Note: the PDK is modified. The flow below ran on ASAP7 with modified .lib files, in which the cells' delays, pin capacitances and power were randomly rescaled. The results are therefore not those of the original ASAP7. The other PDK files (.lef, .gds, wire RC) are unchanged.

File: src/rtl/uart_cmd_decoder.sv
// Host command parser: turns UART bytes into single-byte memory bus accesses,
// returns read data to the UART transmitter and owns the CPU/PPU halt line.
module uart_cmd_decoder #(
  parameter int unsigned TIMEOUT_CYCLES = 50000,
  parameter logic [7:0]  ERR_VAL        = 8'hFF
) (
  input  logic        clk,
  input  logic        rst,
  input  logic        rx_valid,
  input  logic [7:0]  rx_data,
  output logic        tx_start,
  output logic [7:0]  tx_data,
  input  logic        tx_busy,
  output logic        bus_req,
  output logic        bus_we,
  output logic [15:0] bus_addr,
  output logic [7:0]  bus_wdata,
  input  logic        bus_ack,
  input  logic [7:0]  bus_rdata,
  output logic        cpu_halt,
  output logic [7:0]  err_cnt
);
  localparam logic [7:0] OP_WRITE = 8'h02;
  localparam logic [7:0] OP_READ  = 8'h03;
  localparam logic [7:0] OP_HALT  = 8'h06;
  localparam logic [7:0] OP_RUN   = 8'h07;
  localparam int unsigned TW = $clog2(TIMEOUT_CYCLES + 1);
  localparam logic [TW-1:0] TMO_LAST = TW'(TIMEOUT_CYCLES - 1);

  typedef enum logic [2:0] {IDLE, ADDR_HI, ADDR_LO, DATA, BUS, TX} state_t;

  state_t        state;
  logic          is_write;
  logic [TW-1:0] tmo_cnt;
  logic          tmo_hit;
  logic          known_op;
  logic          err_evt;

  assign tmo_hit  = (tmo_cnt == TMO_LAST);
  assign known_op = rx_data inside {OP_WRITE, OP_READ, OP_HALT, OP_RUN};

  // Every protocol fault in the current cycle collapses into a single increment.
  always_comb begin
    err_evt = 1'b0;
    case (state)
      IDLE:    err_evt = rx_valid && !known_op;
      ADDR_HI: err_evt = !rx_valid && tmo_hit;
      ADDR_LO: err_evt = rx_valid ? (!is_write && !cpu_halt) : tmo_hit;
      DATA:    err_evt = rx_valid ? !cpu_halt : tmo_hit;
      BUS:     err_evt = rx_valid || (!bus_ack && tmo_hit);
      TX:      err_evt = rx_valid;
      default: err_evt = 1'b0;
    endcase
  end

  // Bus handshake: bus_req rises on BUS entry with we/addr/wdata already stable,
  // stays high until the cycle bus_ack is sampled, and drops on the following edge.
  always_ff @(posedge clk) begin
    if (rst) begin
      state     <= IDLE;
      is_write  <= 1'b0;
      tmo_cnt   <= '0;
      tx_start  <= 1'b0;
      tx_data   <= 8'h00;
      bus_req   <= 1'b0;
      bus_we    <= 1'b0;
      bus_addr  <= 16'h0000;
      bus_wdata <= 8'h00;
      cpu_halt  <= 1'b0;
      err_cnt   <= 8'h00;
    end else begin
      tx_start <= 1'b0;
      tmo_cnt  <= '0;
      if (err_evt && err_cnt != 8'hFF) err_cnt <= err_cnt + 8'd1;

      case (state)
        IDLE: begin
          if (rx_valid) begin
            case (rx_data)
              OP_WRITE: begin is_write <= 1'b1; state <= ADDR_HI; end
              OP_READ:  begin is_write <= 1'b0; state <= ADDR_HI; end
              OP_HALT:  cpu_halt <= 1'b1;
              OP_RUN:   cpu_halt <= 1'b0;
              default:  ;
            endcase
          end
        end
        ADDR_HI: begin
          if (rx_valid) begin
            bus_addr[15:8] <= rx_data;
            state          <= ADDR_LO;
          end else if (tmo_hit) state <= IDLE;
          else tmo_cnt <= tmo_cnt + 1'b1;
        end
        ADDR_LO: begin
          if (rx_valid) begin
            bus_addr[7:0] <= rx_data;
            if (is_write) state <= DATA;
            else if (cpu_halt) begin
              bus_req <= 1'b1;
              bus_we  <= 1'b0;
              state   <= BUS;
            end else begin
              tx_data <= ERR_VAL;
              state   <= TX;
            end
          end else if (tmo_hit) state <= IDLE;
          else tmo_cnt <= tmo_cnt + 1'b1;
        end
        DATA: begin
          if (rx_valid) begin
            bus_wdata <= rx_data;
            if (cpu_halt) begin
              bus_req <= 1'b1;
              bus_we  <= 1'b1;
              state   <= BUS;
            end else state <= IDLE;
          end else if (tmo_hit) state <= IDLE;
          else tmo_cnt <= tmo_cnt + 1'b1;
        end
        BUS: begin
          if (bus_ack) begin
            bus_req <= 1'b0;
            if (is_write) state <= IDLE;
            else begin
              tx_data <= bus_rdata;
              // Launch straight from the ack when TX is free so tx_start follows bus_ack by one cycle.
              if (!tx_busy) begin
                tx_start <= 1'b1;
                state    <= IDLE;
              end else state <= TX;
            end
          end else if (tmo_hit) begin
            bus_req <= 1'b0;
            if (is_write) state <= IDLE;
            else begin
              tx_data <= ERR_VAL;
              state   <= TX;
            end
          end else tmo_cnt <= tmo_cnt + 1'b1;
        end
        TX: begin
          if (!tx_busy) begin
            tx_start <= 1'b1;
            state    <= IDLE;
          end
        end
        default: state <= IDLE;
      endcase
    end
  end
endmodule

File: config.mk
export PLATFORM = asap7
export DESIGN_NAME = uart_cmd_decoder
export DESIGN_NICKNAME = d
export VERILOG_FILES = /design/src/rtl/uart_cmd_decoder.sv
export SDC_FILE = /design/constraint.sdc
export NUM_CORES = 1
export LEC_CHECK = 0
export BUFFER_PORTS_ARGS = -buffer_cell BUFx2_ASAP7_75t_R
export CORE_ASPECT_RATIO = 2
export CORE_UTILIZATION = 50
export CORNER = TC
export CTS_CLUSTER_DIAMETER = 40
export CTS_CLUSTER_SIZE = 25
export DETAILED_ROUTE_END_ITERATION = 10
export HOLD_SLACK_MARGIN = 8.0
export PLACE_DENSITY = 0.74
export SLEW_MARGIN = 20
export SYNTH_ARGS = -nofsm -noshare
export SYNTH_HDL_FRONTEND = slang
export SYNTH_SLANG_ARGS = --single-unit
export TC_NLDM_LIB_FILES = /design/modified/asap7sc7p5t_AO_RVT_TT_nldm_211120.lib /design/modified/asap7sc7p5t_INVBUF_RVT_TT_nldm_220122.lib /design/modified/asap7sc7p5t_OA_RVT_TT_nldm_211120.lib /design/modified/asap7sc7p5t_SIMPLE_RVT_TT_nldm_211120.lib /design/modified/asap7sc7p5t_SEQ_RVT_TT_nldm_220123.lib
File: constraint.sdc
# times in ps, capacitances in fF
create_clock -name clk -period 1160 [get_ports clk]
set_clock_uncertainty 10 [all_clocks]
set_input_delay 116 -clock clk [delete_from_list [all_inputs] [get_ports clk]]
set_output_delay 116 -clock clk [all_outputs]
set_load 1 [all_outputs]
File: asap7_excerpts/config.mk
# Some lines of asap7/config.mk
# The design's config.mk overrides what is set with ?=.
export DONT_USE_CELLS          = *x1p*_ASAP7* *xp*_ASAP7*
export DONT_USE_CELLS          += SDF* ICG*
export IO_PLACER_H             ?= M4
export IO_PLACER_V             ?= M5
export PLACE_DENSITY ?= 0.60
export MIN_ROUTING_LAYER       ?= M2
export MIN_CLK_ROUTING_LAYER   ?= M4
export MAX_ROUTING_LAYER       ?= M7
File: asap7_excerpts/tech.lef
# Some lines of asap7/lef/asap7_tech_1x_201209.lef
LAYER M1
  TYPE ROUTING ;
  DIRECTION VERTICAL ;
  PITCH 0.036 ;
  WIDTH 0.018 ;
END M1
LAYER M2
  TYPE ROUTING ;
  DIRECTION HORIZONTAL ;
  WIDTH 0.018 ;
  PITCH 0.045 0.036 ;
END M2
LAYER M3
  TYPE ROUTING ;
  DIRECTION VERTICAL ;
  PITCH 0.036 ;
  WIDTH 0.018 ;
END M3
LAYER M4
  TYPE ROUTING ;
  DIRECTION HORIZONTAL ;
  PITCH 0.048 ;
  WIDTH 0.024 ;
END M4
LAYER M5
  TYPE ROUTING ;
  DIRECTION VERTICAL ;
  PITCH 0.048 ;
  WIDTH 0.024 ;
END M5
LAYER M6
  TYPE ROUTING ;
  DIRECTION HORIZONTAL ;
  PITCH 0.064 ;
  WIDTH 0.032 ;
END M6
LAYER M7
  TYPE ROUTING ;
  DIRECTION VERTICAL ;
  PITCH 0.064 ;
  WIDTH 0.032 ;
  TYPE ROUTING ;
  DIRECTION VERTICAL ;
END M7
# Some lines of asap7/lef/asap7sc7p5t_28_R_1x_220121a.lef
SITE asap7sc7p5t
  CLASS CORE ;
  SIZE 0.054 BY 0.270 ;
END asap7sc7p5t
File: asap7_excerpts/setRC.tcl
# Some lines of asap7/setRC.tcl
# Resistance in kohm and capacitance in fF, per um of wire. Final timing uses extracted values instead.
set_layer_rc -layer M2 -resistance 4.62311E-02 -capacitance 1.84542E-01
set_layer_rc -layer M3 -resistance 3.63251E-02 -capacitance 1.53955E-01
set_layer_rc -layer M4 -resistance 2.03083E-02 -capacitance 1.89434E-01
set_layer_rc -layer M5 -resistance 1.93005E-02 -capacitance 1.71593E-01
set_layer_rc -layer M6 -resistance 1.18619E-02 -capacitance 1.76146E-01
set_layer_rc -layer M7 -resistance 1.25311E-02 -capacitance 1.47030E-01
set_wire_rc -signal -resistance 3.23151E-02 -capacitance 1.73323E-01
set_wire_rc -clock -resistance 5.13971E-02 -capacitance 1.44549E-01
File: asap7_excerpts/modified/cells.lib
/* modified .lib (not the original values) */
/* An excerpt, not the whole library; the values are the modified ones that the flow read. It holds,
   for a selection of cell families, the type with the most instances after synthesis. It also
   covers part of the worst setup path after synthesis. Some of that path's arcs have their delay
   table, with only the index points near the path's slews and loads. Where several tables fit an
   arc's edges, the slowest sets its delay; tables that set no delay on this path are left out.
   Further tables are examples, with their first few index points only. Units and nominal
   conditions, the same in each file, are given once. Everything else is left out. */
/* /design/modified/asap7sc7p5t_AO_RVT_TT_nldm_211120.lib (modified) */
library (asap7sc7p5t_AO_RVT_TT_nldm_211120) {
  delay_model : table_lookup;
  capacitive_load_unit (1,ff);
  leakage_power_unit : "1pW";
  time_unit : "1ps";
  voltage_unit : "1V";
  input_threshold_pct_fall : 50;
  input_threshold_pct_rise : 50;
  nom_voltage : 0.7;
  output_threshold_pct_fall : 50;
  output_threshold_pct_rise : 50;
  slew_lower_threshold_pct_fall : 10;
  slew_lower_threshold_pct_rise : 10;
  slew_upper_threshold_pct_fall : 90;
  slew_upper_threshold_pct_rise : 90;
  lu_table_template (delay_template_7x7_x1) {
    variable_1 : input_net_transition;
    variable_2 : total_output_net_capacitance;
  }
  cell (AO21x1_ASAP7_75t_R) {
    area : 0.08748;
    leakage_power () {
      value : 135.893;
    }
    pin (Y) {
      direction : output;
      function : "(A1 * A2) + (B)";
      max_capacitance : 46.08;
    }
    pin (A1) {
      direction : input;
      capacitance : 0.622748;
      rise_capacitance : 0.622748;
      fall_capacitance : 0.613176;
    }
    pin (A2) {
      direction : input;
      capacitance : 0.638422;
      rise_capacitance : 0.638422;
      fall_capacitance : 0.637963;
    }
    pin (B) {
      direction : input;
      capacitance : 0.639225;
      rise_capacitance : 0.632251;
      fall_capacitance : 0.639225;
    }
  }
  cell (AO222x2_ASAP7_75t_R) {
    area : 0.17496;
    pin (Y) {
      direction : output;
      function : "(A1 * A2) + (B1 * B2) + (C1 * C2)";
      max_capacitance : 92.16;
      timing () {
        related_pin : "B1";
        timing_sense : positive_unate;
        timing_type : combinational;
        when : "(A1 * !A2 * B2 * C1 * !C2)";
        cell_fall (delay_template_7x7_x1) {
          index_1 ("20, 40");
          index_2 ("1.44, 2.88");
          values ( \
            "57.1033, 62.6598", \
            "63.3438, 68.9191" \
          );
        }
      }
    }
    pin (A1) {
      direction : input;
      capacitance : 0.613714;
      rise_capacitance : 0.605655;
      fall_capacitance : 0.613714;
    }
    pin (A2) {
      direction : input;
      capacitance : 0.576426;
      rise_capacitance : 0.576419;
      fall_capacitance : 0.576426;
    }
    pin (B1) {
      direction : input;
      capacitance : 0.609726;
      rise_capacitance : 0.602295;
      fall_capacitance : 0.609726;
    }
    pin (B2) {
      direction : input;
      capacitance : 0.558932;
      rise_capacitance : 0.558932;
      fall_capacitance : 0.55752;
    }
    pin (C1) {
      direction : input;
      capacitance : 0.659841;
      rise_capacitance : 0.659841;
      fall_capacitance : 0.658833;
    }
    pin (C2) {
      direction : input;
      capacitance : 0.611281;
      rise_capacitance : 0.611281;
      fall_capacitance : 0.603228;
    }
  }
}
/* /design/modified/asap7sc7p5t_INVBUF_RVT_TT_nldm_220122.lib (modified) */
library (asap7sc7p5t_INVBUF_RVT_TT_nldm_211120) {
  lu_table_template (delay_template_7x7_x1) {
    variable_1 : input_net_transition;
    variable_2 : total_output_net_capacitance;
  }
  cell (BUFx2_ASAP7_75t_R) {
    area : 0.0729;
    leakage_power () {
      value : 126.876;
    }
    pin (Y) {
      direction : output;
      function : "A";
      max_capacitance : 92.16;
    }
    pin (A) {
      direction : input;
      capacitance : 0.641135;
      rise_capacitance : 0.641135;
      fall_capacitance : 0.641076;
    }
  }
  cell (BUFx3_ASAP7_75t_R) {
    area : 0.08748;
    pin (Y) {
      direction : output;
      function : "A";
      max_capacitance : 92.16;
      timing () {
        related_pin : "A";
        timing_sense : positive_unate;
        timing_type : combinational;
        cell_fall (delay_template_7x7_x1) {
          index_1 ("5, 10, 20");
          index_2 ("5.76, 11.52");
          values ( \
            "23.0779, 29.8609", \
            "24.8101, 31.6161", \
            "28.5323, 35.1656" \
          );
        }
      }
    }
    pin (A) {
      direction : input;
      capacitance : 0.755508;
      rise_capacitance : 0.755508;
      fall_capacitance : 0.755479;
    }
  }
  cell (INVx1_ASAP7_75t_R) {
    area : 0.04374;
    leakage_power () {
      value : 33.2532;
    }
    pin (Y) {
      direction : output;
      function : "!A";
      max_capacitance : 46.08;
      timing () {
        related_pin : "A";
        timing_sense : negative_unate;
        timing_type : combinational;
        cell_rise (delay_template_7x7_x1) {
          index_1 ("5, 10, 20");
          index_2 ("0.72, 1.44, 2.88");
          values ( \
            "8.28858, 11.8095, 18.6906", \
            "10.4392, 13.9391, 20.7755", \
            "13.9118, 18.3223, 25.3975" \
          );
        }
      }
    }
    pin (A) {
      direction : input;
      capacitance : 0.613729;
      rise_capacitance : 0.613729;
      fall_capacitance : 0.613451;
    }
  }
}
/* /design/modified/asap7sc7p5t_OA_RVT_TT_nldm_211120.lib (modified) */
library (asap7sc7p5t_OA_RVT_TT_nldm_211120) {
  lu_table_template (delay_template_7x7_x1) {
    variable_1 : input_net_transition;
    variable_2 : total_output_net_capacitance;
  }
  power_lut_template (power_template_7x7_x1) {
    variable_1 : input_transition_time;
    variable_2 : total_output_net_capacitance;
  }
  cell (OA211x2_ASAP7_75t_R) {
    area : 0.11664;
    leakage_power () {
      value : 129.926;
    }
    pin (Y) {
      direction : output;
      function : "(A1 * B * C) + (A2 * B * C)";
      max_capacitance : 92.16;
      timing () {
        related_pin : "A1";
        timing_sense : positive_unate;
        timing_type : combinational;
        cell_rise (delay_template_7x7_x1) {
          index_1 ("5, 10");
          index_2 ("1.44, 2.88, 5.76");
          values ( \
            "27.0912, 31.4026, 38.601", \
            "28.5422, 32.859, 40.0488" \
          );
        }
      }
      internal_power () {
        related_pin : "C";
        when : "(!A1 * A2 * B)";
        rise_power (power_template_7x7_x1) {
          index_1 ("5, 10, 20");
          index_2 ("1.44, 2.88, 5.76");
          values ( \
            "0.158732, 0.163946, 0.170608", \
            "0.15707, 0.162401, 0.16952", \
            "0.155886, 0.160808, 0.167499" \
          );
        }
      }
    }
    pin (A1) {
      direction : input;
      capacitance : 0.580829;
      rise_capacitance : 0.574916;
      fall_capacitance : 0.580829;
    }
    pin (A2) {
      direction : input;
      capacitance : 0.615121;
      rise_capacitance : 0.614815;
      fall_capacitance : 0.615121;
    }
    pin (B) {
      direction : input;
      capacitance : 0.468636;
      rise_capacitance : 0.468636;
      fall_capacitance : 0.461183;
    }
    pin (C) {
      direction : input;
      capacitance : 0.4813;
      rise_capacitance : 0.4813;
      fall_capacitance : 0.471069;
    }
  }
}
/* /design/modified/asap7sc7p5t_SIMPLE_RVT_TT_nldm_211120.lib (modified) */
library (asap7sc7p5t_SIMPLE_RVT_TT_nldm_211120) {
  lu_table_template (delay_template_7x7_x1) {
    variable_1 : input_net_transition;
    variable_2 : total_output_net_capacitance;
  }
  power_lut_template (power_template_7x7_x1) {
    variable_1 : input_transition_time;
    variable_2 : total_output_net_capacitance;
  }
  cell (AND3x1_ASAP7_75t_R) {
    area : 0.08748;
    leakage_power () {
      value : 108.821;
    }
    pin (Y) {
      direction : output;
      function : "(A * B * C)";
      max_capacitance : 46.08;
      timing () {
        related_pin : "A";
        timing_sense : positive_unate;
        timing_type : combinational;
        cell_rise (delay_template_7x7_x1) {
          index_1 ("5, 10");
          index_2 ("0.72, 1.44");
          values ( \
            "19.7129, 23.117", \
            "20.8791, 24.3258" \
          );
        }
      }
    }
    pin (A) {
      direction : input;
      capacitance : 0.766682;
      rise_capacitance : 0.765833;
      fall_capacitance : 0.766682;
    }
    pin (B) {
      direction : input;
      capacitance : 0.71892;
      rise_capacitance : 0.71892;
      fall_capacitance : 0.703431;
    }
    pin (C) {
      direction : input;
      capacitance : 0.717977;
      rise_capacitance : 0.717977;
      fall_capacitance : 0.70106;
    }
  }
  cell (NAND2x1_ASAP7_75t_R) {
    area : 0.08748;
    leakage_power () {
      value : 104.921;
    }
    pin (Y) {
      direction : output;
      function : "(!A) + (!B)";
      max_capacitance : 46.08;
      timing () {
        related_pin : "A";
        timing_sense : negative_unate;
        timing_type : combinational;
        cell_rise (delay_template_7x7_x1) {
          index_1 ("20, 40");
          index_2 ("0.72, 1.44");
          values ( \
            "20.0034, 23.8182", \
            "27.091, 32.1568" \
          );
        }
      }
      internal_power () {
        related_pin : "B";
        rise_power (power_template_7x7_x1) {
          index_1 ("5, 10, 20");
          index_2 ("0.72, 1.44");
          values ( \
            "0.131849, 0.137093", \
            "0.126662, 0.130771", \
            "0.12153, 0.124657" \
          );
        }
      }
    }
    pin (A) {
      direction : input;
      capacitance : 1.12881;
      rise_capacitance : 1.12881;
      fall_capacitance : 1.08753;
    }
    pin (B) {
      direction : input;
      capacitance : 1.12898;
      rise_capacitance : 1.12728;
      fall_capacitance : 1.12898;
    }
  }
  cell (NOR2x1_ASAP7_75t_R) {
    area : 0.08748;
    leakage_power () {
      value : 94.3722;
    }
    pin (Y) {
      direction : output;
      function : "(!A * !B)";
      max_capacitance : 46.08;
      timing () {
        related_pin : "A";
        timing_sense : negative_unate;
        timing_type : combinational;
        cell_rise (delay_template_7x7_x1) {
          index_1 ("5, 10");
          index_2 ("0.72, 1.44");
          values ( \
            "14.8139, 19.2921", \
            "17.2138, 21.7274" \
          );
        }
      }
    }
    pin (A) {
      direction : input;
      capacitance : 0.961306;
      rise_capacitance : 0.925193;
      fall_capacitance : 0.961306;
    }
    pin (B) {
      direction : input;
      capacitance : 0.976493;
      rise_capacitance : 0.976493;
      fall_capacitance : 0.974122;
    }
  }
  cell (OR3x1_ASAP7_75t_R) {
    area : 0.08748;
    leakage_power () {
      value : 70.1384;
    }
    pin (Y) {
      direction : output;
      function : "(A) + (B) + (C)";
      max_capacitance : 46.08;
    }
    pin (A) {
      direction : input;
      capacitance : 0.627;
      rise_capacitance : 0.627;
      fall_capacitance : 0.624777;
    }
    pin (B) {
      direction : input;
      capacitance : 0.586246;
      rise_capacitance : 0.574248;
      fall_capacitance : 0.586246;
    }
    pin (C) {
      direction : input;
      capacitance : 0.586549;
      rise_capacitance : 0.573431;
      fall_capacitance : 0.586549;
    }
  }
  cell (OR4x1_ASAP7_75t_R) {
    area : 0.10206;
    pin (Y) {
      direction : output;
      function : "(A) + (B) + (C) + (D)";
      max_capacitance : 46.08;
      timing () {
        related_pin : "D";
        timing_sense : positive_unate;
        timing_type : combinational;
        cell_fall (delay_template_7x7_x1) {
          index_1 ("5, 10");
          index_2 ("0.72, 1.44");
          values ( \
            "33.0066, 36.6703", \
            "33.9161, 37.5685" \
          );
        }
      }
    }
    pin (A) {
      direction : input;
      capacitance : 0.631946;
      rise_capacitance : 0.631946;
      fall_capacitance : 0.628048;
    }
    pin (B) {
      direction : input;
      capacitance : 0.584966;
      rise_capacitance : 0.573538;
      fall_capacitance : 0.584966;
    }
    pin (C) {
      direction : input;
      capacitance : 0.580644;
      rise_capacitance : 0.569251;
      fall_capacitance : 0.580644;
    }
    pin (D) {
      direction : input;
      capacitance : 0.601266;
      rise_capacitance : 0.58808;
      fall_capacitance : 0.601266;
    }
  }
  cell (XOR2x2_ASAP7_75t_R) {
    area : 0.16038;
    leakage_power () {
      value : 141.184;
    }
    pin (Y) {
      direction : output;
      function : "(A * !B) + (!A * B)";
      max_capacitance : 92.16;
      timing () {
        related_pin : "A";
        timing_sense : positive_unate;
        timing_type : combinational;
        when : "!B";
        cell_rise (delay_template_7x7_x1) {
          index_1 ("5, 10");
          index_2 ("1.44, 2.88");
          values ( \
            "29.1166, 34.0547", \
            "30.6414, 35.5761" \
          );
        }
      }
    }
    pin (A) {
      direction : input;
      capacitance : 1.2155;
      rise_capacitance : 1.10767;
      fall_capacitance : 1.2155;
    }
    pin (B) {
      direction : input;
      capacitance : 1.28308;
      rise_capacitance : 1.28308;
      fall_capacitance : 1.27292;
    }
  }
}
/* /design/modified/asap7sc7p5t_SEQ_RVT_TT_nldm_220123.lib (modified) */
library (asap7sc7p5t_SEQ_RVT_TT_nldm_220123) {
  lu_table_template (delay_template_7x7) {
    variable_1 : input_net_transition;
    variable_2 : total_output_net_capacitance;
  }
  power_lut_template (passive_power_template_7x1) {
    variable_1 : input_transition_time;
  }
  cell (DFFHQNx1_ASAP7_75t_R) {
    area : 0.2916;
    leakage_power () {
      value : 218.25;
    }
    pin (QN) {
      direction : output;
      function : "IQN";
      max_capacitance : 46.08;
      timing () {
        related_pin : "CLK";
        timing_sense : non_unate;
        timing_type : rising_edge;
        cell_rise (delay_template_7x7) {
          index_1 ("5, 10");
          index_2 ("0.72, 1.44, 2.88");
          values ( \
            "76.8924, 84.8839, 97.8996", \
            "79.7225, 87.7231, 100.742" \
          );
        }
      }
    }
    pin (CLK) {
      direction : input;
      capacitance : 0.636146;
      rise_capacitance : 0.635786;
      fall_capacitance : 0.636146;
      internal_power () {
        when : "(!D * !QN)";
        fall_power (passive_power_template_7x1) {
          index_1 ("5, 10");
          values ( \
            "0.31561, 0.313723" \
          );
        }
      }
    }
    pin (D) {
      direction : input;
      capacitance : 0.748821;
      rise_capacitance : 0.748821;
      fall_capacitance : 0.744646;
    }
    ff (IQN,IQNN) {
      clocked_on : "CLK";
      next_state : "!D";
    }
  }
}
# results with the modified .lib
## Cells and area after synthesis, for the excerpt's cell types

Instances and area:

| cell type | count | area (sq um) |
|---|---|---|
| INVx1 | 69 | 3.018 |
| DFFHQNx1 | 64 | 18.662 |
| NAND2x1 | 36 | 3.149 |
| OA211x2 | 30 | 3.499 |
| AND3x1 | 23 | 2.012 |
| OR3x1 | 14 | 1.225 |
| BUFx2 | 13 | 0.948 |
| AO21x1 | 12 | 1.050 |
| NOR2x1 | 8 | 0.700 |
| OR4x1 | 6 | 0.612 |
| XOR2x2 | 3 | 0.481 |
| BUFx3 | 3 | 0.262 |
| AO222x2 | 1 | 0.175 |
| types not in the excerpt (22) | 64 | 8.063 |
| all cells | 346 | 43.857 |

## Worst setup path after synthesis, arc by arc

Ideal clock, no wire load.

| start of the path | value |
|---|---|
| kind | in2reg |
| arrival at the input port | 116.0 ps |

Arcs:

| cell type | pins | transitions | input slew (ps) | load capacitance (fF) | cell delay (ps) |
|---|---|---|---|---|---|
| OR4x1 | D->Y | fall->fall | 0.0 | 0.59 | 31.4 |
| OR3x1 | C->Y | fall->fall | 11.8 | 3.28 | 36.4 |
| AO222x2 | B1->Y | fall->fall | 25.8 | 1.91 | 60.7 |
| AO21x1 | B->Y | fall->fall | 22.2 | 0.76 | 32.1 |
| BUFx3 | A->Y | fall->fall | 13.9 | 6.88 | 27.6 |
| NAND2x1 | A->Y | fall->rise | 20.3 | 1.34 | 23.4 |
| AO21x2 | A1->Y | rise->rise | 29.8 | 0.75 | 30.2 |

| end of the path | value |
|---|---|
| arrival time | 357.8 ps |
| required time | 1116.6 ps |
| slack | 758.8 ps |

# results with the modified .lib
==> results.toml <==
[floorplanning]
num_rows = 48
die_area_um2 = 131
dieHeight_um = 15.2
die-width_um = 8.62
start_util = 0.514
design.core.area_um2 = 85.4
ios = 65

[layout]
nNetsFinal = 426
layout-drive-gt1-share = 0.359
multiInputGateArea_um2 = 20.8
diodes = 0
seqCellArea_um2 = 18.7
area_delta_synth_final_pct = 18.4
fillCellCount = 463
layout_common_cells = "INVx1, DFFHQNx1, BUFx2"
mostFrequentLayoutCell = "INVx1"
fin_area_um2 = 51.9

[synthesis]
yosysSeqAreaShare = 0.426
synth_cell_type_count = 35
syn_nets = 367
ys_async_sr_fraction = 0
ys.flop_type = "DFFHQNx1"
synth_area_um2 = 43.9
yosys.area.top_type = "DFFHQNx1"
yosys.area.top_type_share = 0.426
synth_seq_cells = 64
ys_warn_count = 1
syn_area_per_cell_um2 = 0.127
synthTopCellsByArea = "DFFHQNx1, OA211x2, NAND2x1"
netlist_instances = 346

[setup_path]
cp.arrival_ps = 531
crit_fanout = 11
path_class = "flip-flop to flip-flop"
critPathLaunchType = "flip-flop"
crit_required_ps = 1201
critPathCaptureType = "flip-flop"

[job]
max-cap-violations = 0

[global_route]
grt_pass1_wl_mm = 1.36
grt_pass1_vias = 3025
grt.overflow.total = 0
grt_max_degree = 23
grt_usage = 0.0816

[clock_network]
ctsResizeCount = 0
cts_tree = "done"
cts-htree-levels = 3
path_clk_slew_ps = 28
postCtsSetupRepairBufs = 0
cts_num_sinks = 64
cts-root-buf = "BUFx4"
clock_path_buffers = 2
ctsHoldBuffers = 0
numCtsBuffers = 9
insertion_delay_ps = 68

[route]
wl_per_cell_um = 1.68
drtPass1Iterations = 3
vias = 3107
drt_iter0_markers = 31
vias_per_cell = 6.14
routed_wl_um = 852
drc = 0
ant_nets = 0

[power]
powerDensity_nw_per_um2 = 2480
p_leak_nw = 43.5
irDropWorstVdd_uv = 648

[timing]
rsz0062_at_grt = "false"
min_period_over_period = 0.422
fin_tns_setup_ps = 0
setup_violations = 0
worst_pin_slew_ps = 183
fmax_ghz = 2.04
hold_ws_ps = 55.6
final.min_clock_period_ps = 490
finalHoldViolations = 0
slew_headroom = 0.429
drv_slew = 0

[place]
io_buffers = 64
finalWeightedCongestion = 0.536
place_area_um2 = 50.1
dpl.hpwl_um = 662

[worst_hold_path]
hold_path.class = "input pin to flip-flop"

[run_status]
status = "finished, final reports clean"
-- cell usage after synthesis, types with 4 or more instances --
library cell / number
AND2x2: 11
AND3x1: 23
AO21x1: 12
AOI21x1: 5
AOI221x1: 8
BUFx2: 13
DFFHQNx1: 64
INVx1: 69
NAND2x1: 36
NOR2x1: 8
OA211x2: 30
OA21x2: 4
OAI21x1: 7
OR2x2: 5
OR3x1: 14
OR4x1: 6
-- power breakdown --
group	switching, W	internal [W]
logic	0.0000189	0.0000130
clock network	0.0000329	0.0000161
registers	0.00000623	0.0000418
total	0.0000580	0.0000710
-- critical path: stages, from the launching register on --
cell      delay, ps
DFFHQNx1        154
NAND2x2          55
NOR2x1           52
AO21x1           58
AO21x1           65
NAND2x1          44
AO21x2           34
-- per-stage QoR --
stage / cells / util / total power [W] / worst slack (ps)
3_5_place_dp: 490 / 0.587 / 0.0000818 / 672
6_report: 506 / 0.608 / 0.000129 / 670
2_1_floorplan: 346 / - / 0.0000725 / 759
5_1_grt: 506 / 0.608 / 0.000134 / 654
4_1_cts: 506 / 0.608 / 0.000130 / 673
3_3_place_gp: 490 / 0.587 / 0.0000815 / 678
-- flip-flops by register name (all words and copies together), names as in the netlist --
register,cells
bus_addr,16
tx_data,8
bus_req,1
bus_we,1
tmo_cnt,16
tx_start,1
cpu_halt,1
bus_wdata,8
state,3
err_cnt,8
is_write,1
-- final timing paths --
kind,slack (ps),start,cells past startpoint,end
setup / recovery,670,state[0]$_SDFFE_PP0P_,6,err_cnt[5]$_SDFFE_PP0P_
hold / removal,56,tx_busy,3,tx_start$_SDFF_PP0_
setup reg to reg,670,state[0]$_SDFFE_PP0P_,6,err_cnt[5]$_SDFFE_PP0P_
hold reg to reg,89,tmo_cnt[3]$_SDFF_PP0_,2,tmo_cnt[3]$_SDFF_PP0_
-- per-layer routing --
| layer | routed length (µm) | GRT usage | share of wire |
|---|---|---|---|
| M5 | 36 | 0.0340 | 0.042 |
| M3 | 471 | 0.189 | 0.55 |
| M6 | 0 | 0 | 0 |
| M7 | 0 | 0 | 0 |
| M2 | 279 | 0.137 | 0.33 |
| M4 | 64 | 0.0348 | 0.075 |
-- cell type report --
| cell class | count | share of cell area |
|---|---|---|
| clock buffer | 9 | 0.0177 |
| clock inverter | 7 | 0.0177 |
| inverter | 69 | 0.0581 |
| multi-input combinational | 196 | 0.402 |
| sequential | 64 | 0.359 |
| tap | 96 | 0.0539 |
| timing repair buffer | 65 | 0.0915 |
-- cells by family (layout without fill, tap and decap cells) --
logic type      after synthesis  after routing  share of synthesized area
buf+inv                      86            150                     0.0991
flops                        64             64                      0.426
xor+xnor                      5              5                     0.0183
compound gates               73             73                      0.205
simple gates                118            118                      0.252
No activity file was read; power rests on OpenSTA's default activity.
